<file path="src/rtl/dmem_pkg.sv">
// rtl/dmem_pkg.sv - shared types and helpers for the data-memory access sequencer
package dmem_pkg;

  typedef enum logic [1:0] {
    S_IDLE,
    S_REQ,
    S_WAIT_R,
    S_DONE
  } state_e;

  typedef enum logic [1:0] {
    SZ_BYTE,
    SZ_HALF,
    SZ_WORD
  } size_e;

  localparam int unsigned TIMEOUT_DEFAULT = 255;

  // lsb takes priority if both size bits are set
  function automatic size_e decode_size(input logic lsb, input logic lsh);
    if (lsb) return SZ_BYTE;
    if (lsh) return SZ_HALF;
    return SZ_WORD;
  endfunction

  function automatic logic is_misaligned(input size_e size, input logic [1:0] lo);
    case (size)
      SZ_HALF: return lo[0];
      SZ_WORD: return |lo;
      default: return 1'b0;
    endcase
  endfunction

  function automatic logic [31:0] store_lanes(input size_e size, input logic [31:0] wdata);
    case (size)
      SZ_BYTE: return {4{wdata[7:0]}};
      SZ_HALF: return {2{wdata[15:0]}};
      default: return wdata;
    endcase
  endfunction

endpackage

</file>
<file path="src/rtl/dmem_access_ctrl_if.sv">
// rtl/dmem_access_ctrl_if.sv - valid/grant data-memory bus between sequencer and memory
interface dmem_access_ctrl_if;
  logic        o_bus_req;
  logic        o_bus_we;
  logic [31:0] o_bus_addr;
  logic [31:0] o_bus_wdata;
  logic [3:0]  o_bus_be;
  logic        i_bus_gnt;
  logic        i_bus_rvalid;
  logic [31:0] i_bus_rdata;

  modport master (
    output o_bus_req, o_bus_we, o_bus_addr, o_bus_wdata, o_bus_be,
    input  i_bus_gnt, i_bus_rvalid, i_bus_rdata
  );

  modport slave (
    input  o_bus_req, o_bus_we, o_bus_addr, o_bus_wdata, o_bus_be,
    output i_bus_gnt, i_bus_rvalid, i_bus_rdata
  );
endinterface

</file>
<file path="src/rtl/load_align.sv">
// rtl/load_align.sv - lane select and sign/zero extension of a read word
module load_align
  import dmem_pkg::*;
(
  input  logic [31:0] i_rdata,
  input  logic [1:0]  i_addr,
  input  size_e       i_size,
  input  logic        i_signext,
  output logic [31:0] o_data
);
  logic [7:0]  lane_b;
  logic [15:0] lane_h;

  always_comb begin
    lane_b = i_rdata[{i_addr, 3'b000} +: 8];
    lane_h = i_addr[1] ? i_rdata[31:16] : i_rdata[15:0];
    case (i_size)
      SZ_BYTE: o_data = {{24{i_signext & lane_b[7]}}, lane_b};
      SZ_HALF: o_data = {{16{i_signext & lane_h[15]}}, lane_h};
      default: o_data = i_rdata;
    endcase
  end
endmodule

</file>
<file path="src/rtl/dmem_access_ctrl.sv">
// rtl/dmem_access_ctrl.sv - MEM-stage load/store sequencer for a multi-cycle data bus
module dmem_access_ctrl
  import dmem_pkg::*;
#(
  parameter int unsigned TIMEOUT = TIMEOUT_DEFAULT
) (
  input  logic                  i_clk,
  input  logic                  i_reset,
  input  logic                  i_mem_mem2reg,
  input  logic                  i_mem_wmem,
  input  logic                  i_mem_lsb,
  input  logic                  i_mem_lsh,
  input  logic                  i_mem_loadsignext,
  input  logic [3:0]            i_data_be,
  input  logic [31:0]           i_mem_addr,
  input  logic [31:0]           i_mem_wdata,
  output logic                  o_stall,
  output logic                  o_load_valid,
  output logic [31:0]           o_load_data,
  output logic                  o_misalign,
  output logic                  o_timeout,
  dmem_access_ctrl_if.master    bus
);
  localparam int unsigned CW = $clog2(TIMEOUT + 1);

  state_e        state_q, state_d;
  logic [CW-1:0] cnt_q, cnt_d;
  logic          req_q, req_d, we_q, we_d, ld_q, ld_d, sext_q, sext_d;
  size_e         size_q, size_d;
  logic [1:0]    lo_q, lo_d;
  logic [31:0]   addr_q, addr_d, wdata_q, wdata_d, load_data_q, load_data_d;
  logic [3:0]    be_q, be_d;
  logic          load_valid_q, load_valid_d, misalign_q, misalign_d, timeout_q, timeout_d;
  logic          access, expired;
  size_e         in_size;
  logic [31:0]   aligned;

  assign access  = i_mem_mem2reg | i_mem_wmem;
  assign in_size = decode_size(i_mem_lsb, i_mem_lsh);
  assign expired = (cnt_q == CW'(TIMEOUT - 1));

  load_align u_align (
    .i_rdata   (bus.i_bus_rdata),
    .i_addr    (lo_q),
    .i_size    (size_q),
    .i_signext (sext_q),
    .o_data    (aligned)
  );

  always_comb begin
    state_d      = state_q;
    cnt_d        = cnt_q;
    we_d         = we_q;
    ld_d         = ld_q;
    sext_d       = sext_q;
    size_d       = size_q;
    lo_d         = lo_q;
    addr_d       = addr_q;
    wdata_d      = wdata_q;
    be_d         = be_q;
    load_data_d  = load_data_q;
    load_valid_d = 1'b0;
    misalign_d   = 1'b0;
    timeout_d    = 1'b0;
    case (state_q)
      S_IDLE: begin
        if (access) begin
          ld_d = ~i_mem_wmem;
          if (is_misaligned(in_size, i_mem_addr[1:0])) begin
            state_d      = S_DONE;
            misalign_d   = 1'b1;
            load_valid_d = ~i_mem_wmem;
            load_data_d  = '0;
          end else begin
            state_d = S_REQ;
            cnt_d   = '0;
            we_d    = i_mem_wmem;
            addr_d  = {i_mem_addr[31:2], 2'b00};
            lo_d    = i_mem_addr[1:0];
            size_d  = in_size;
            sext_d  = i_mem_loadsignext;
            be_d    = (in_size == SZ_WORD) ? 4'b1111 : i_data_be;
            wdata_d = store_lanes(in_size, i_mem_wdata);
          end
        end
      end
      S_REQ: begin
        cnt_d = cnt_q + CW'(1);
        if (bus.i_bus_gnt) begin
          state_d = ld_q ? S_WAIT_R : S_DONE;
        end else if (expired) begin
          state_d      = S_DONE;
          timeout_d    = 1'b1;
          load_valid_d = ld_q;
          if (ld_q) load_data_d = '0;
        end
      end
      S_WAIT_R: begin
        cnt_d = cnt_q + CW'(1);
        // a response in the expiry cycle still completes normally
        if (bus.i_bus_rvalid) begin
          state_d      = S_DONE;
          load_valid_d = 1'b1;
          load_data_d  = aligned;
        end else if (expired) begin
          state_d      = S_DONE;
          timeout_d    = 1'b1;
          load_valid_d = 1'b1;
          load_data_d  = '0;
        end
      end
      default: state_d = S_IDLE;
    endcase
    req_d = (state_d == S_REQ);
  end

  always_ff @(posedge i_clk or posedge i_reset) begin
    if (i_reset) begin
      state_q      <= S_IDLE;
      cnt_q        <= '0;
      req_q        <= 1'b0;
      we_q         <= 1'b0;
      ld_q         <= 1'b0;
      sext_q       <= 1'b0;
      size_q       <= SZ_WORD;
      lo_q         <= 2'b00;
      addr_q       <= '0;
      wdata_q      <= '0;
      be_q         <= 4'b0000;
      load_data_q  <= '0;
      load_valid_q <= 1'b0;
      misalign_q   <= 1'b0;
      timeout_q    <= 1'b0;
    end else begin
      state_q      <= state_d;
      cnt_q        <= cnt_d;
      req_q        <= req_d;
      we_q         <= we_d;
      ld_q         <= ld_d;
      sext_q       <= sext_d;
      size_q       <= size_d;
      lo_q         <= lo_d;
      addr_q       <= addr_d;
      wdata_q      <= wdata_d;
      be_q         <= be_d;
      load_data_q  <= load_data_d;
      load_valid_q <= load_valid_d;
      misalign_q   <= misalign_d;
      timeout_q    <= timeout_d;
    end
  end

  assign o_stall         = access & (state_q != S_DONE) & ~i_reset;
  assign o_load_valid    = load_valid_q;
  assign o_load_data     = load_data_q;
  assign o_misalign      = misalign_q;
  assign o_timeout       = timeout_q;
  assign bus.o_bus_req   = req_q;
  assign bus.o_bus_we    = we_q;
  assign bus.o_bus_addr  = addr_q;
  assign bus.o_bus_wdata = wdata_q;
  assign bus.o_bus_be    = be_q;
endmodule

</file>
<file path="src/flat_wrapper.sv">
// flat-port wrapper written by rule: the top's interface ports become plain ports
module dmem_access_ctrl_flat import dmem_pkg::*;
#(
  parameter int unsigned TIMEOUT = TIMEOUT_DEFAULT
)
  (i_clk, i_reset, i_mem_mem2reg, i_mem_wmem, i_mem_lsb, i_mem_lsh, i_mem_loadsignext, i_data_be, i_mem_addr, i_mem_wdata, o_stall, o_load_valid, o_load_data, o_misalign, o_timeout, bus_o_bus_req, bus_o_bus_we, bus_o_bus_addr, bus_o_bus_wdata, bus_o_bus_be, bus_i_bus_gnt, bus_i_bus_rvalid, bus_i_bus_rdata);
  dmem_access_ctrl_if bus_i ();
  input  logic i_clk;
  input  logic i_reset;
  input  logic i_mem_mem2reg;
  input  logic i_mem_wmem;
  input  logic i_mem_lsb;
  input  logic i_mem_lsh;
  input  logic i_mem_loadsignext;
  input  logic [3:0] i_data_be;
  input  logic [31:0] i_mem_addr;
  input  logic [31:0] i_mem_wdata;
  output logic o_stall;
  output logic o_load_valid;
  output logic [31:0] o_load_data;
  output logic o_misalign;
  output logic o_timeout;
  output wire logic [$bits(bus_i.o_bus_req)-1:0] bus_o_bus_req;
  output wire logic [$bits(bus_i.o_bus_we)-1:0] bus_o_bus_we;
  output wire logic [$bits(bus_i.o_bus_addr)-1:0] bus_o_bus_addr;
  output wire logic [$bits(bus_i.o_bus_wdata)-1:0] bus_o_bus_wdata;
  output wire logic [$bits(bus_i.o_bus_be)-1:0] bus_o_bus_be;
  input wire logic [$bits(bus_i.i_bus_gnt)-1:0] bus_i_bus_gnt;
  input wire logic [$bits(bus_i.i_bus_rvalid)-1:0] bus_i_bus_rvalid;
  input wire logic [$bits(bus_i.i_bus_rdata)-1:0] bus_i_bus_rdata;
  assign bus_o_bus_req = bus_i.o_bus_req;
  assign bus_o_bus_we = bus_i.o_bus_we;
  assign bus_o_bus_addr = bus_i.o_bus_addr;
  assign bus_o_bus_wdata = bus_i.o_bus_wdata;
  assign bus_o_bus_be = bus_i.o_bus_be;
  assign bus_i.i_bus_gnt = bus_i_bus_gnt;
  assign bus_i.i_bus_rvalid = bus_i_bus_rvalid;
  assign bus_i.i_bus_rdata = bus_i_bus_rdata;
  dmem_access_ctrl #(.TIMEOUT(TIMEOUT)) u_core (.i_clk(i_clk), .i_reset(i_reset), .i_mem_mem2reg(i_mem_mem2reg), .i_mem_wmem(i_mem_wmem), .i_mem_lsb(i_mem_lsb), .i_mem_lsh(i_mem_lsh), .i_mem_loadsignext(i_mem_loadsignext), .i_data_be(i_data_be), .i_mem_addr(i_mem_addr), .i_mem_wdata(i_mem_wdata), .o_stall(o_stall), .o_load_valid(o_load_valid), .o_load_data(o_load_data), .o_misalign(o_misalign), .o_timeout(o_timeout), .bus(bus_i));
endmodule
</file>
<file path="config.mk">
export PLATFORM = asap7
export DESIGN_NAME = dmem_access_ctrl_flat
export DESIGN_NICKNAME = d
export VERILOG_FILES = /design/src/rtl/dmem_pkg.sv /design/src/rtl/dmem_access_ctrl_if.sv /design/src/rtl/load_align.sv /design/src/rtl/dmem_access_ctrl.sv /design/src/flat_wrapper.sv
export SDC_FILE = /design/constraint.sdc
export NUM_CORES = 1
export LEC_CHECK = 0
export ABC_AREA = 1
export BUFFER_PORTS_ARGS = -buffer_cell BUFx2_ASAP7_75t_R
export CORE_MARGIN = 0.5
export CORE_UTILIZATION = 49
export CORNER = TC
export CTS_CLUSTER_SIZE = 40
export DETAILED_ROUTE_END_ITERATION = 10
export MAX_ROUTING_LAYER = M5
export PLACE_DENSITY = 0.79
export SYNTH_ARGS = -nofsm -noshare
export SYNTH_HDL_FRONTEND = slang
export SYNTH_SLANG_ARGS = --single-unit
</file>
<file path="constraint.sdc">
# times in ps, capacitances in fF
create_clock -name i_clk -period 710 [get_ports i_clk]
set_input_delay 142 -clock i_clk [delete_from_list [all_inputs] [get_ports i_clk]]
set_output_delay 142 -clock i_clk [all_outputs]
set_load 0.5 [all_outputs]
</file>
Yosys cells after proc, flatten, opt, wreduce, memory -nomap -nowiden

Index checks and enable logic that the tools add are counted.

$add $sub $neg: 1
Equality and inequality tests: 15
Shift-type cells: 1
Muxes and demuxes: 45
Bitwise gates (word level): 8
Reductions and logical operators: 11

Operators by type and width:

| cell                  | number |
|---|---|
| $mux W32              | 7 |
| $pmux W32 S2          | 2 |
| $pmux W32 S3          | 1 |
| $shiftx A32 B6 Y8     | 1 |
| $mux W2               | 9 |
| $mux W1               | 17 |
| $mux W16              | 1 |
| $mux W8               | 2 |
| $pmux W8 S2           | 1 |
| $add A8 B1 Y8 const B | 1 |
| $eq A2 B1 Y1 const B  | 4 |
| $eq A8 B8 Y1 const B  | 1 |
| $ne A2 B1 Y1 const B  | 4 |
| $reduce_and A7 Y1     | 1 |
| $logic_not A2 Y1      | 3 |
| $ne A2 B2 Y1 const B  | 3 |
| $pmux W2 S3           | 1 |
| $reduce_and A3 Y1     | 2 |
| $and A1 B1 Y1         | 4 |
| $eq A2 B2 Y1 const B  | 2 |
| $mux W4               | 1 |
| $pmux W1 S2           | 2 |
| $reduce_or A2 Y1      | 2 |
| $ne A3 B2 Y1 const B  | 1 |
| 6 further kinds       | 8 |

Flip-flop bits (word level): 119
Input bits: 109
Output and inout bits: 106
Logic and storage cells: 96

Depth between registers and ports, before layout

Gate-level depths: netlist of run 1.

Depth after elaboration: 12
Gate-level depth with buffers: 8
Mapped depth without buffers: 8

By module

Synthesis of run 1 repeated with hierarchy kept, for this count alone.

Cells, all modules: 785
Area total of the unflattened synthesis: 105.632 um^2

Modules (own cells, without submodules):

| module           | instances | cells each | area each (um^2) | sequential area each (um^2) |
|---|---|---|---|---|
| dmem_access_ctrl | 1         | 636        | 87.844           | 45.111 |
| load_align       | 1         | 149        | 17.788           | 0.000 |

Worst setup path before layout of run 1

No wires, ideal clock.

Path kind: in2out
Start: in i_reset
End: out o_stall
Arrival time: 598.6 ps
Data required time: 568.0 ps
Setup slack: -30.6 ps
Cell stages on the path: 2
Buffers on the path: 0
Cells stage by stage: INVx1 OA211x2

Longest elaborated chain between the ends: 2

RTL lines:

| item               | line                    | RTL |
|---|---|---|
| start: declaration | flat_wrapper.sv:9       | `input logic i_reset;` |
| $not A1 Y1         | dmem_access_ctrl.sv:153 | `assign o_stall = access & (state_q != S_DONE) & ~i_reset;` |
| $and A1 B1 Y1      | dmem_access_ctrl.sv:153 |  |
| end: declaration   | flat_wrapper.sv:18      | `output logic o_stall;` |

Every way passes these cells.

Worst setup path after layout of run 1

Start: in i_mem_lsb
End: reg u_core.wdata_q[15], in the netlist u_core.bus.o_bus_wdata[15]

Longest elaborated chain between the ends: 8
Elaborated cells on any way between the ends: 11
Those cells by class: 2 x eq/ne; 6 x mux; 1 x bitwise; 2 x reduce/logical

RTL lines:

| item                                         | line                           | RTL |
|---|---|---|
| start: declaration                           | flat_wrapper.sv:12             | `input logic i_mem_lsb;` |
| $mux W1 (*)                                  | dmem_pkg.sv:21                 | `if (lsb) return SZ_BYTE;` |
| $mux W2 (*)                                  | dmem_pkg.sv:22                 | `if (lsh) return SZ_HALF;` |
| $eq A2 B2 Y1 or $eq A2 B1 Y1 (tied branches) | dmem_pkg.sv:27, dmem_pkg.sv:35 |  |
| $pmux W1 S2                                  | dmem_pkg.sv:27                 | `case (size)` |
| $mux W1                                      | dmem_access_ctrl.sv:67         | `if (access) begin` |
| $mux W1                                      | dmem_access_ctrl.sv:65         | `case (state_q)` |
| $not A1 Y1 (no source line)                  | n/a                            |  |
| $reduce_and A3 Y1 (no source line)           | n/a                            |  |
| end signal: assignment                       | dmem_access_ctrl.sv:144        | `wdata_q <= wdata_d;` |
| end: declaration                             | dmem_access_ctrl.sv:31         | `logic [31:0] addr_q, addr_d, wdata_q, wdata_d, load_data_q, load_data_d;` |

Mark *: on every way between the ends. The rest lies on a longest branch, timed or not. The select of a mux whose other input is x is not followed.
A chain may end at the register's enable or synchronous reset.

==> impl_metrics.prom, run 1 <==
# TYPE chip_impl_metric gauge
chip_impl_info{name="leading_cell_types_by_total_area_after_synthesis",value="DFFASRHQNx1_ASAP7_75t_R (46%), OAI21x1_ASAP7_75t_R (10%), AO21x1_ASAP7_75t_R (9.4%)"} 1
chip_impl_info{name="grt_busiest_layer",value="M2"} 1
chip_impl_metric{name="layout_worst_path_cycle_share",unit="%"} 68.37
chip_impl_metric{name="worst_setup_hold_path_clk_slew",unit="ps"} 15
chip_impl_info{name="ff_to_ff_start",value="u_core.state_q[0]"} 1
chip_impl_metric{name="fmaxAchievable",unit="MHz"} 2060
chip_impl_info{name="most_used_cell_cp",value="INVx2_ASAP7_75t_R"} 1
chip_impl_metric{name="fp.dieH",unit="um"} 15.18
chip_impl_metric{name="io_buffer_count",unit=""} 212
chip_impl_info{name="type_of_the_most_critical_hold_path",value="reg -> reg"} 1
chip_impl_metric{name="via_per_inst",unit=""} 6.536
chip_impl_metric{name="gr-usage-m3",unit="%"} 21.87
chip_impl_metric{name="area_grow_syn2layout",unit="%"} 27.29
chip_impl_metric{name="cellPowerDensity",unit="mW/mm2"} 8849
chip_impl_metric{name="dp_worst_slack",unit="ps"} 150.5
chip_impl_metric{name="critical_path_peak_fanout",unit=""} 54
chip_impl_metric{name="final_net_count",unit=""} 1177
chip_impl_metric{name="critPathRequiredTime",unit="ps"} 764
chip_impl_info{name="critical_path.cell_chain",value="BUFx2 > INVx2 > NAND2x1 > BUFx3 > AND2x4 > INVx2 > AO21x1 > OAI21x1"} 1
chip_impl_metric{name="cp_data_arrival_time",unit="ps"} 540
chip_impl_metric{name="num-fill-cells",unit=""} 1093
chip_impl_metric{name="grt_max_degree",unit=""} 83
chip_impl_metric{name="final_antenna_net_count",unit=""} 0
chip_impl_metric{name="vias",unit=""} 7745
chip_impl_info{name="synth_commonest_cells",value="INVx1_ASAP7_75t_R (144), DFFASRHQNx1_ASAP7_75t_R (119), AO21x1_ASAP7_75t_R (106), OAI21x1_ASAP7_75t_R (85), NOR2x1_ASAP7_75t_R (57)"} 1
chip_impl_metric{name="max_cap_viol_count",unit=""} 0
chip_impl_metric{name="drc_errors",unit=""} 0
chip_impl_metric{name="yosys_register_bits",unit=""} 119
chip_impl_metric{name="grt_first_pass_wirelength",unit="um"} 3442
chip_impl_info{name="cts_root_buf",value="BUFx4_ASAP7_75t_R"} 1
chip_impl_metric{name="routed_wire_length_per_instance",unit="um"} 1.830
chip_impl_metric{name="register_area",unit="um2"} 45.11
chip_impl_metric{name="timing.final.setup_violations",unit=""} 0
chip_impl_metric{name="post_cts_resized",unit=""} 0
chip_impl_metric{name="min_period",unit="ps"} 485.4
chip_impl_metric{name="count_of_unique_library_cells_instantiated_by_yosys",unit=""} 31
chip_impl_metric{name="drive_above_1_share",unit="%"} 30.53
chip_impl_metric{name="slew_of_the_pin_with_the_lowest_slew_margin",unit="ps"} 218.7
chip_impl_metric{name="relSlewSlack",unit="%"} 31.65
chip_impl_metric{name="syn-instance-count",unit=""} 753
chip_impl_metric{name="first_global_vias",unit=""} 7349
chip_impl_info{name="end_kind",value="flip-flop"} 1
chip_impl_info{name="outcome",value="finished clean"} 1
chip_impl_metric{name="use_m2",unit="%"} 28.61
chip_impl_info{name="critPathLaunch",value="i_mem_lsb"} 1
chip_impl_metric{name="critical_path.max_stage_delay",unit="ps"} 97
chip_impl_metric{name="antenna-diode-count",unit=""} 0
chip_impl_metric{name="initial_cell_density_of_the_core",unit="%"} 49.82
chip_impl_metric{name="cts.htree.levels",unit=""} 4
chip_impl_metric{name="synth_area_per_cell",unit="um2"} 0.1309
chip_impl_metric{name="worst_r2r_path_depth",unit=""} 7
chip_impl_info{name="grt_setup_unrepaired",value="no"} 1
chip_impl_metric{name="m4_usage",unit="%"} 3.489
chip_impl_metric{name="top_level_ports",unit=""} 215
chip_impl_metric{name="grt-ovfl-total",unit=""} 0
chip_impl_metric{name="total_area_of_multi_input_combinational_cells",unit="um2"} 43.70
chip_impl_metric{name="cts.path.max_buffers",unit=""} 2
chip_impl_metric{name="power.ir.vdd_worst",unit="uV"} 2784
chip_impl_metric{name="drv_slew",unit=""} 0
chip_impl_metric{name="postLayoutSetupSlackWorst",unit="ps"} 224.6
chip_impl_metric{name="gp_congestion",unit=""} 0.6437
chip_impl_metric{name="setup_tns",unit="ps"} 0
chip_impl_info{name="ys.flop_type",value="DFFASRHQNx1_ASAP7_75t_R"} 1
chip_impl_metric{name="numCtsBuffers",unit=""} 17
chip_impl_metric{name="drt_wl_total",unit="um"} 2168
chip_impl_metric{name="drt_iter0_drc",unit=""} 235
chip_impl_metric{name="fraction_of_synthesis_flops_using_an_asynchronous_set_or_reset_pin",unit="%"} 100.0
chip_impl_info{name="synth_largest_area_cell",value="DFFASRHQNx1_ASAP7_75t_R"} 1
chip_impl_info{name="worst_path_max_delay_cell",value="INVx2_ASAP7_75t_R"} 1
chip_impl_metric{name="place.detailed.hpwl",unit="um"} 1624
chip_impl_info{name="crit_type",value="in -> reg"} 1
chip_impl_metric{name="count_of_clock_tree_sinks",unit=""} 119
chip_impl_metric{name="core-area",unit="um2"} 197.9
chip_impl_metric{name="synth_warnings",unit=""} 1
chip_impl_metric{name="cts.hold.buffers_added",unit=""} 0
chip_impl_metric{name="die_area",unit="um2"} 230.5
chip_impl_metric{name="proportion_of_synthesized_chip_area_in_sequential_cells",unit="%"} 45.76
chip_impl_metric{name="r2r_slack",unit="ps"} 237
chip_impl_info{name="worst_setup_path_endpoint",value="u_core.bus.o_bus_wdata[15]"} 1
chip_impl_metric{name="total_count_of_hold_check_failures_in_the_final_report",unit=""} 0
chip_impl_info{name="cp-start-kind",value="primary input"} 1
chip_impl_info{name="rr_endpoint",value="u_core.bus.o_bus_wdata[15]"} 1
chip_impl_info{name="synthMostInstantiatedCell",value="INVx1_ASAP7_75t_R"} 1
chip_impl_metric{name="clock-skew-final",unit="ps"} 4.791
chip_impl_metric{name="leakagePower",unit="nW"} 85.93
chip_impl_metric{name="synth.cell_area",unit="um2"} 98.58
chip_impl_metric{name="chipWidth",unit="um"} 15.18
chip_impl_info{name="tritoncts",value="built"} 1
chip_impl_metric{name="synth.top_cell.area_share",unit="%"} 45.76
chip_impl_metric{name="clk-insertion-delay-late",unit="ps"} 82
chip_impl_metric{name="track_usage",unit="%"} 15.21
chip_impl_metric{name="detail_route.first_pass.iterations",unit=""} 3
chip_impl_metric{name="cts_post_setup_buffers_inserted",unit=""} 0
chip_impl_metric{name="floorplan.rows",unit=""} 52
-- layout by cell type, fill, tap and decap left out, drive strengths merged --
cell,instances
BUF,235
NOR2,60
INV,160
AO221,7
TIEHI,119
NAND2,41
CKINVDC,3
AOI22,3
OAI22,6
TIELO,2
OR2,2
AO22,1
XOR2,2
NAND3,2
OR3,3
AOI211,1
AO21,106
NOR3,1
OA21,15
OA211,1
AND2,49
DFFASRHQN,119
AND3,47
AOI21,11
OAI21,85
-- cell families after synthesis --
| logic type | after synthesis | share of synthesized area [%] |
|---|---|---|
| AO/OA/AOI/OAI | 236 | 25.11 |
| XOR/XNOR | 2 | 0.3254 |
| buffers and inverters | 189 | 9.821 |
| flip-flops | 119 | 45.76 |
| other | 2 | 0.08874 |
| AND/OR/NAND/NOR | 205 | 18.89 |
-- registers in the layout (all words and copies together), names as in the netlist, 2 cells and up --
name	cells
u_core.bus.o_bus_be	4
u_core.cnt_q	8
u_core.size_q	2
u_core.state_q	2
u_core.bus.o_bus_addr	30
u_core.o_load_data	32
u_core.lo_q	2
u_core.bus.o_bus_wdata	32
-- layout make-up --
cell class,count,area share (%)
sequential,119,35.95
clock buffer,19,3.010
multi-input combinational,443,34.82
timing repair buffer,216,12.64
tie,121,4.218
inverter,150,5.345
tap,104,2.417
clock inverter,13,1.592
-- layer usage --
metal	part of all wire (%)	wire length [um]	vias up
M1	-	-	2903
M2	37	802	4158
M3	46	1007	560
M4	12	255	124
M5	4.7	102	0
M6	0	0	0
M7	0	0	-
-- report_power, final --
part | internal, mW | switching (mW)
Combinational | 0.231 | 0.289
Sequential | 0.310 | 0.0599
Clock | 0.122 | 0.0987
-- critical path, delay by kind of cell --
| family | cells | cell delay [ps] |
|---|---|---|
| buffers and inverters | 4 | 225 |
| and+or+nand+nor | 2 | 102 |
| AOI/OAI and AO/OA | 2 | 55 |
-- metrics by stage --
| stage | instances | util (%) | power [mW] | hold WS, ps | instance area (um2) |
|---|---|---|---|---|---|
| detailed placement | 1153 | 60.49 | 0.8938 | 56.89 | 119.7 |
| global route | 1185 | 63.41 | 1.152 | 55.68 | 125.5 |
| CTS | 1185 | 63.41 | 1.113 | 52.27 | 125.5 |
| floorplan | 872 | - | 0.7678 | 54.64 | 103.8 |
| global placement | 1153 | 60.49 | 0.8869 | 56.33 | 119.7 |
| finish | 1185 | 63.41 | 1.110 | 51.83 | 125.5 |
-- worst min path at each step --
stage                                      start                endpoint  cells after the start
final                                u_core.ld_q     u_core.o_load_valid                      1
after global routing                 u_core.ld_q     u_core.o_load_valid                      1
after CTS                            u_core.ld_q     u_core.o_load_valid                      1
after detailed placement  u_core.o_load_data[12]  u_core.o_load_data[12]                      1
after global placement               u_core.ld_q     u_core.o_load_valid                      1
after floorplan           u_core.o_load_data[10]  u_core.o_load_data[10]                      1
No activity file was read; power rests on OpenSTA's default activity.
==> inputs of run 2 (changes only) <==
--- a/config.mk
+++ b/config.mk
@@ -5,15 +5,15 @@
 export SDC_FILE = /design/constraint.sdc
 export NUM_CORES = 1
 export LEC_CHECK = 0
-export ABC_AREA = 1
+export ABC_AREA = 0
 export BUFFER_PORTS_ARGS = -buffer_cell BUFx2_ASAP7_75t_R
 export CORE_MARGIN = 0.5
-export CORE_UTILIZATION = 49
+export CORE_UTILIZATION = 48
 export CORNER = TC
 export CTS_CLUSTER_SIZE = 40
 export DETAILED_ROUTE_END_ITERATION = 10
 export MAX_ROUTING_LAYER = M5
-export PLACE_DENSITY = 0.79
+export PLACE_DENSITY = 0.78
 export SYNTH_ARGS = -nofsm -noshare
 export SYNTH_HDL_FRONTEND = slang
 export SYNTH_SLANG_ARGS = --single-unit
==> constraint.sdc (replaced) <==
# times in ps, capacitances in fF
create_clock -name i_clk -period 410 [get_ports i_clk]
set_input_delay 82 -clock i_clk [delete_from_list [all_inputs] [get_ports i_clk]]
set_output_delay 82 -clock i_clk [all_outputs]
set_load 0.5 [all_outputs]
==> impl_metrics.prom, run 2 <==
# TYPE chip_impl_metric gauge
chip_impl_metric{name="post_cts_resized",unit=""} 0
chip_impl_metric{name="grt_max_degree",unit=""} 49
chip_impl_metric{name="area_grow_syn2layout",unit="%"} 28.16
chip_impl_metric{name="cp_data_arrival_time",unit="ps"} 283
chip_impl_metric{name="final_antenna_net_count",unit=""} 0
chip_impl_metric{name="critPathRequiredTime",unit="ps"} 328
chip_impl_metric{name="cts.hold.buffers_added",unit=""} 0
chip_impl_metric{name="cts_post_setup_buffers_inserted",unit=""} 0
chip_impl_metric{name="routed_wire_length_per_instance",unit="um"} 1.840
chip_impl_info{name="type_of_the_most_critical_hold_path",value="in -> reg"} 1
chip_impl_info{name="cp-start-kind",value="flip-flop"} 1
chip_impl_metric{name="count_of_unique_library_cells_instantiated_by_yosys",unit=""} 33
chip_impl_info{name="synthMostInstantiatedCell",value="INVx1_ASAP7_75t_R"} 1
chip_impl_metric{name="m3_wirelength",unit="um"} 996
chip_impl_metric{name="fp.dieH",unit="um"} 15.08
chip_impl_metric{name="chipWidth",unit="um"} 15.08
chip_impl_info{name="mostFrequentLayoutCell",value="BUFx2_ASAP7_75t_R"} 1
chip_impl_metric{name="m4_length",unit="um"} 247
chip_impl_info{name="crit_type",value="reg -> out"} 1
chip_impl_metric{name="first_global_vias",unit=""} 6992
chip_impl_metric{name="yosys_register_bits",unit=""} 119
chip_impl_metric{name="synth_area_per_cell",unit="um2"} 0.1386
chip_impl_metric{name="floorplan.rows",unit=""} 52
chip_impl_metric{name="vias",unit=""} 7390
chip_impl_metric{name="io_buffer_count",unit=""} 212
chip_impl_metric{name="critical_path_peak_fanout",unit=""} 7
chip_impl_metric{name="proportion_of_synthesized_chip_area_in_sequential_cells",unit="%"} 47.37
chip_impl_info{name="worst_path_max_delay_cell",value="DFFASRHQNx1_ASAP7_75t_R"} 1
chip_impl_metric{name="drc_errors",unit=""} 0
chip_impl_metric{name="place.detailed.hpwl",unit="um"} 1579
chip_impl_metric{name="postLayoutSetupSlackWorst",unit="ps"} 44.96
chip_impl_metric{name="final_net_count",unit=""} 1117
chip_impl_info{name="end_kind",value="output port"} 1
chip_impl_metric{name="syn-instance-count",unit=""} 687
chip_impl_metric{name="synth_fa_ha_area_share",unit="%"} 0
chip_impl_metric{name="numCtsBuffers",unit=""} 17
chip_impl_metric{name="post_synth_and_or_nand_nor_area_fraction",unit="%"} 14.24
chip_impl_metric{name="leakagePower",unit="nW"} 86.16
chip_impl_metric{name="cts.path.max_buffers",unit=""} 2
chip_impl_metric{name="slew_of_the_pin_with_the_lowest_slew_margin",unit="ps"} 171.8
chip_impl_metric{name="track_usage",unit="%"} 14.82
chip_impl_metric{name="max_cap_viol_count",unit=""} 0
chip_impl_metric{name="relSlewSlack",unit="%"} 46.30
chip_impl_metric{name="detail_route.first_pass.iterations",unit=""} 5
chip_impl_info{name="cts_root_buf",value="BUFx4_ASAP7_75t_R"} 1
chip_impl_metric{name="total_count_of_hold_check_failures_in_the_final_report",unit=""} 0
chip_impl_metric{name="timing.final.setup_violations",unit=""} 0
chip_impl_metric{name="drt_wl_total",unit="um"} 2070
chip_impl_metric{name="dp_worst_slack",unit="ps"} 67.43
chip_impl_metric{name="drive_above_1_share",unit="%"} 42.90
chip_impl_metric{name="finalHoldWorstSlack",unit="ps"} 18.85
chip_impl_metric{name="critical_path.max_stage_delay",unit="ps"} 84
chip_impl_metric{name="r2r_slack",unit="ps"} 70
chip_impl_info{name="outcome",value="finished clean"} 1
chip_impl_metric{name="m2_length",unit="um"} 721
chip_impl_info{name="grt_setup_unrepaired",value="no"} 1
chip_impl_metric{name="grt_first_pass_wirelength",unit="um"} 3317
chip_impl_metric{name="synth.cell_area",unit="um2"} 95.22
chip_impl_metric{name="count_of_clock_tree_sinks",unit=""} 119
chip_impl_info{name="tritoncts",value="built"} 1
chip_impl_info{name="leading_cell_types_by_total_area_after_synthesis",value="DFFASRHQNx1_ASAP7_75t_R (47%), INVx1_ASAP7_75t_R (6.4%), OA21x2_ASAP7_75t_R (6.3%)"} 1
chip_impl_metric{name="antenna-diode-count",unit=""} 0
chip_impl_info{name="ys.flop_type",value="DFFASRHQNx1_ASAP7_75t_R"} 1
chip_impl_metric{name="die_area",unit="um2"} 227.5
chip_impl_metric{name="top_level_ports",unit=""} 215
chip_impl_metric{name="min_period",unit="ps"} 365.0
chip_impl_metric{name="place.detailed.instances",unit=""} 1093
chip_impl_metric{name="synth.top_cell.area_share",unit="%"} 47.37
chip_impl_metric{name="fraction_of_synthesis_flops_using_an_asynchronous_set_or_reset_pin",unit="%"} 100.0
chip_impl_metric{name="setup_tns",unit="ps"} 0
chip_impl_metric{name="synth-xor-area-share",unit="%"} 0.1684
chip_impl_metric{name="synth_compound_gate_area_share",unit="%"} 27.64
chip_impl_metric{name="cellPowerDensity",unit="mW/mm2"} 15490
chip_impl_metric{name="grt-ovfl-total",unit=""} 0
chip_impl_metric{name="cts.htree.levels",unit=""} 4
chip_impl_metric{name="drv_slew",unit=""} 0
chip_impl_metric{name="clock-skew-final",unit="ps"} 5.770
chip_impl_metric{name="core-area",unit="um2"} 197.1
chip_impl_info{name="mostFrequentLayoutCells",value="BUFx2_ASAP7_75t_R (212), INVx1_ASAP7_75t_R (138), DFFASRHQNx1_ASAP7_75t_R (119), TIEHIx1_ASAP7_75t_R (119), OA21x2_ASAP7_75t_R (59)"} 1
chip_impl_info{name="synth_commonest_cells",value="INVx1_ASAP7_75t_R (139), DFFASRHQNx1_ASAP7_75t_R (119), OA21x2_ASAP7_75t_R (59), NAND2x1_ASAP7_75t_R (46), OR2x2_ASAP7_75t_R (44)"} 1
chip_impl_metric{name="power.ir.vdd_worst",unit="uV"} 5211
chip_impl_metric{name="power",unit="mW"} 1.890
chip_impl_metric{name="clk-insertion-delay-late",unit="ps"} 84
chip_impl_info{name="synth_comb_area_leader",value="compound AO/OA/AOI/OAI gates"} 1
chip_impl_metric{name="via_per_inst",unit=""} 6.569
chip_impl_metric{name="initial_cell_density_of_the_core",unit="%"} 48.31
chip_impl_metric{name="layout_worst_path_cycle_share",unit="%"} 89.03
chip_impl_metric{name="synth_warnings",unit=""} 1
chip_impl_info{name="critical_path.cell_chain",value="NOR2x1 > OR3x1 > INVx1 > BUFx2"} 1
chip_impl_metric{name="filler_free_cell_count_of_the_finished_design",unit=""} 1125
chip_impl_info{name="synth_largest_area_cell",value="DFFASRHQNx1_ASAP7_75t_R"} 1
chip_impl_metric{name="worst_setup_hold_path_clk_slew",unit="ps"} 14
chip_impl_metric{name="fmaxAchievable",unit="MHz"} 2739
chip_impl_metric{name="gp_congestion",unit=""} 0.6307
chip_impl_metric{name="drt_iter0_drc",unit=""} 164
## run 2: critical path, delay by kind of cell (launching register included)
family / cells / cell delay [ps]
DFF: 1 / 84
buffers and inverters: 2 / 27
and+or+nand+nor: 2 / 88
## run 2: power by group
group	internal [mW]	switching, mW
sequential	0.532	0.0957
combinational	0.447	0.445
clock	0.212	0.159
## run 2: final timing paths
path / start / end / cells past startpoint
setup / recovery: u_core.state_q[1] / o_stall / 4
hold reg to reg: u_core.o_load_data[0] / u_core.o_load_data[0] / 1
min in group asynchronous: i_reset / u_core.bus.o_bus_addr[10] / 2
max in group asynchronous: i_reset / u_core.bus.o_bus_wdata[24] / 3
hold / removal: i_mem_wmem / u_core.ld_q / 2
setup reg to reg: u_core.lo_q[1] / u_core.o_load_data[7] / 5
## run 2: cell type report
| type | instances | area, um2 |
|---|---|---|
| Inverter | 140 | 6.167 |
| Timing Repair Buffer | 228 | 17.15 |
| Tap cell | 104 | 3.033 |
| Clock buffer | 20 | 3.922 |
| Clock inverter | 12 | 1.327 |
| Tie cell | 121 | 5.293 |
| Multi-Input combinational cell | 381 | 40.04 |
| Fill cell | 1109 | 75.09 |
| Sequential cell | 119 | 45.11 |
## run 2: metal layers
layer	share of wire [%]	vias up	track usage [%]
M5	5.1	0	4.504
M7	0	-	-
M1	-	2768	-
M3	48	503	22.08
M4	12	130	4.632
M6	0	0	-
M2	35	3989	25.04
## run 2: metrics by stage
| stage | area [um2] | util, % |
|---|---|---|
| finish | 122.0 | 61.91 |
| CTS | 122.0 | 61.91 |
| global placement | 116.8 | 59.25 |
| global route | 122.0 | 61.91 |
| detailed placement | 116.8 | 59.25 |
| floorplan | 100.4 | - |
## run 2: kinds of logic after synthesis
kind of cell,Yosys count
AOI/OAI and AO/OA,228
buffers and inverters,185
and+or+nand+nor,152
DFF,119
other,2
xor gates and xnor gates,1
==> inputs of run 3 (changes only) <==
--- a/config.mk
+++ b/config.mk
@@ -8,12 +8,13 @@
 export ABC_AREA = 0
 export BUFFER_PORTS_ARGS = -buffer_cell BUFx2_ASAP7_75t_R
 export CORE_MARGIN = 0.5
-export CORE_UTILIZATION = 48
+export CORE_UTILIZATION = 49
 export CORNER = TC
+export CTS_BUF_LIST = BUFx2_ASAP7_75t_R
 export CTS_CLUSTER_SIZE = 40
 export DETAILED_ROUTE_END_ITERATION = 10
 export MAX_ROUTING_LAYER = M5
-export PLACE_DENSITY = 0.78
+export PLACE_DENSITY = 0.79
 export SYNTH_ARGS = -nofsm -noshare
 export SYNTH_HDL_FRONTEND = slang
 export SYNTH_SLANG_ARGS = --single-unit
==> impl_metrics.prom, run 3 (synthesis gave the netlist of run 2 again) <==
# TYPE chip_impl_metric gauge
chip_impl_info{name="mostFrequentLayoutCells",value="BUFx2_ASAP7_75t_R (229), INVx1_ASAP7_75t_R (138), DFFASRHQNx1_ASAP7_75t_R (119), TIEHIx1_ASAP7_75t_R (119), OA21x2_ASAP7_75t_R (59)"} 1
chip_impl_info{name="grt_busiest_layer",value="M2"} 1
chip_impl_info{name="type_of_the_most_critical_hold_path",value="in -> reg"} 1
chip_impl_metric{name="cp_data_arrival_time",unit="ps"} 285
chip_impl_metric{name="dp_worst_slack",unit="ps"} 63.78
chip_impl_metric{name="critPathRequiredTime",unit="ps"} 328
chip_impl_metric{name="use_m2",unit="%"} 25.95
chip_impl_info{name="cts_root_buf",value="BUFx2_ASAP7_75t_R"} 1
chip_impl_metric{name="m4_usage",unit="%"} 5.044
chip_impl_metric{name="cts.hold.buffers_added",unit=""} 0
chip_impl_metric{name="relSlewSlack",unit="%"} 38.38
chip_impl_metric{name="m2_length",unit="um"} 725
chip_impl_info{name="ff_to_ff_start",value="u_core.state_q[0]"} 1
chip_impl_metric{name="final_antenna_net_count",unit=""} 0
chip_impl_metric{name="final_net_count",unit=""} 1114
chip_impl_info{name="end_kind",value="output port"} 1
chip_impl_metric{name="detail_route.first_pass.iterations",unit=""} 4
chip_impl_metric{name="numCtsBuffers",unit=""} 17
chip_impl_metric{name="fmaxAchievable",unit="MHz"} 2722
chip_impl_metric{name="drt_wl_total",unit="um"} 2030
chip_impl_metric{name="vias",unit=""} 7223
chip_impl_metric{name="top_level_ports",unit=""} 215
chip_impl_metric{name="timing.final.setup_violations",unit=""} 0
chip_impl_metric{name="hold_crit_depth",unit=""} 3
chip_impl_metric{name="track_usage",unit="%"} 14.71
chip_impl_metric{name="critical_path_peak_fanout",unit=""} 7
chip_impl_metric{name="power.ir.vdd_worst",unit="uV"} 4907
chip_impl_metric{name="chipWidth",unit="um"} 14.94
chip_impl_metric{name="initial_cell_density_of_the_core",unit="%"} 49.83
chip_impl_metric{name="place.detailed.hpwl",unit="um"} 1531
chip_impl_info{name="holdCritStartpoint",value="bus_i_bus_rdata[4]"} 1
chip_impl_metric{name="first_global_vias",unit=""} 6908
chip_impl_metric{name="grt_max_degree",unit=""} 78
chip_impl_metric{name="max_cap_viol_count",unit=""} 0
chip_impl_metric{name="r2r_slack",unit="ps"} 65
chip_impl_metric{name="die_area",unit="um2"} 223.2
chip_impl_metric{name="leakagePower",unit="nW"} 81.04
chip_impl_metric{name="drc_errors",unit=""} 0
chip_impl_metric{name="cts.htree.levels",unit=""} 4
chip_impl_metric{name="clk-insertion-delay-late",unit="ps"} 81
chip_impl_metric{name="m4_length",unit="um"} 240
chip_impl_metric{name="layout_worst_path_cycle_share",unit="%"} 89.62
chip_impl_metric{name="setup_tns",unit="ps"} 0
chip_impl_metric{name="fin_area",unit="um2"} 118.9
chip_impl_info{name="crit_type",value="reg -> out"} 1
chip_impl_info{name="grt_setup_unrepaired",value="no"} 1
chip_impl_metric{name="fp.dieH",unit="um"} 14.94
chip_impl_info{name="outcome",value="finished clean"} 1
chip_impl_metric{name="post_cts_resized",unit=""} 0
chip_impl_metric{name="gp_congestion",unit=""} 0.6273
chip_impl_metric{name="layout.core_utilization",unit="%"} 62.23
chip_impl_metric{name="via_per_inst",unit=""} 6.449
chip_impl_info{name="rr_endpoint",value="u_core.bus.o_bus_wdata[8]"} 1
chip_impl_info{name="worstHoldEndpoint",value="u_core.o_load_data[4]"} 1
chip_impl_info{name="mostFrequentLayoutCell",value="BUFx2_ASAP7_75t_R"} 1
chip_impl_metric{name="min_period",unit="ps"} 367.4
chip_impl_info{name="cp-start-kind",value="flip-flop"} 1
chip_impl_metric{name="count_of_clock_tree_sinks",unit=""} 119
chip_impl_metric{name="detailed_place.area",unit="um2"} 116.4
chip_impl_metric{name="grt_first_pass_wirelength",unit="um"} 3278
chip_impl_metric{name="m3_wirelength",unit="um"} 953
chip_impl_metric{name="drt_iter0_drc",unit=""} 165
chip_impl_metric{name="postLayoutSetupSlackWorst",unit="ps"} 42.56
chip_impl_metric{name="grt-ovfl-total",unit=""} 0
chip_impl_metric{name="finalHoldWorstSlack",unit="ps"} 14.17
chip_impl_metric{name="cts_post_setup_buffers_inserted",unit=""} 0
chip_impl_metric{name="cts.path.max_buffers",unit=""} 2
chip_impl_metric{name="cellPowerDensity",unit="mW/mm2"} 14420
chip_impl_metric{name="slew_of_the_pin_with_the_lowest_slew_margin",unit="ps"} 197.2
chip_impl_metric{name="worst_r2r_path_depth",unit=""} 5
chip_impl_metric{name="gr-usage-m3",unit="%"} 20.72
chip_impl_metric{name="drv_slew",unit=""} 0
chip_impl_metric{name="total_count_of_hold_check_failures_in_the_final_report",unit=""} 0
chip_impl_info{name="tritoncts",value="built"} 1
chip_impl_metric{name="routed_wire_length_per_instance",unit="um"} 1.813
chip_impl_metric{name="io_buffer_count",unit=""} 212
chip_impl_metric{name="floorplan.rows",unit=""} 51
chip_impl_metric{name="area_grow_syn2layout",unit="%"} 24.90
chip_impl_metric{name="core-area",unit="um2"} 191.1
chip_impl_metric{name="drive_above_1_share",unit="%"} 42.73
chip_impl_metric{name="antenna-diode-count",unit=""} 0
chip_impl_metric{name="clock-skew-final",unit="ps"} 6.276
chip_impl_metric{name="worst_setup_hold_path_clk_slew",unit="ps"} 38
## run 3: cell count changes in the layout (fill, tap and decap cells not counted), sizes merged
cell and delta:
CKINVDC -1, BUF -6, INV +4
## run 3: metal layers
layer  up-vias  share of wire [%]
M5           0                5.4
M6           0                  0
M4         125                 12
M7           -                  0
M2        3813                 36
M1        2762                  -
M3         523                 47
## run 3: critical path, cell delays in order, from the launching register on
cell	delay, ps
DFFASRHQNx1_ASAP7_75t_R	90
NOR2x1_ASAP7_75t_R	50
OR3x1_ASAP7_75t_R	37
INVx1_ASAP7_75t_R	9
BUFx2_ASAP7_75t_R	18
## run 3: final cells by class
cell class,count,area (um2)
Clock buffer,17,1.239
Clock inverter,15,1.283
Fill cell,1089,72.17
Inverter,140,6.167
Multi-Input combinational cell,381,40.04
Sequential cell,119,45.11
Tap cell,102,2.974
Tie cell,121,5.293
Timing Repair Buffer,225,16.83
## run 3: how the worst max path moves through the flow
stage,endpoint,start,depth (start not counted)
after floorplan,u_core.size_q[1],i_reset,1
after global placement,u_core.bus.o_bus_wdata[14],i_mem_lsb,7
after detailed placement,u_core.bus.o_bus_wdata[9],i_mem_lsb,7
after CTS,o_stall,u_core.state_q[1],4
after global routing,o_stall,u_core.state_q[1],4
final,o_stall,u_core.state_q[1],4
## run 3: metrics by stage
step / total power [mW] / cells
floorplan: 1.322 / 806
global placement: 1.511 / 1088
detailed placement: 1.521 / 1088
CTS: 1.719 / 1120
global route: 1.785 / 1120
finish: 1.715 / 1120
## run 3: power by group
part	total, mW	internal, mW	switching [mW]
combinational	0.887	0.445	0.442
sequential	0.624	0.527	0.0969
clock	0.204	0.0588	0.145
total	1.71	1.03	0.684
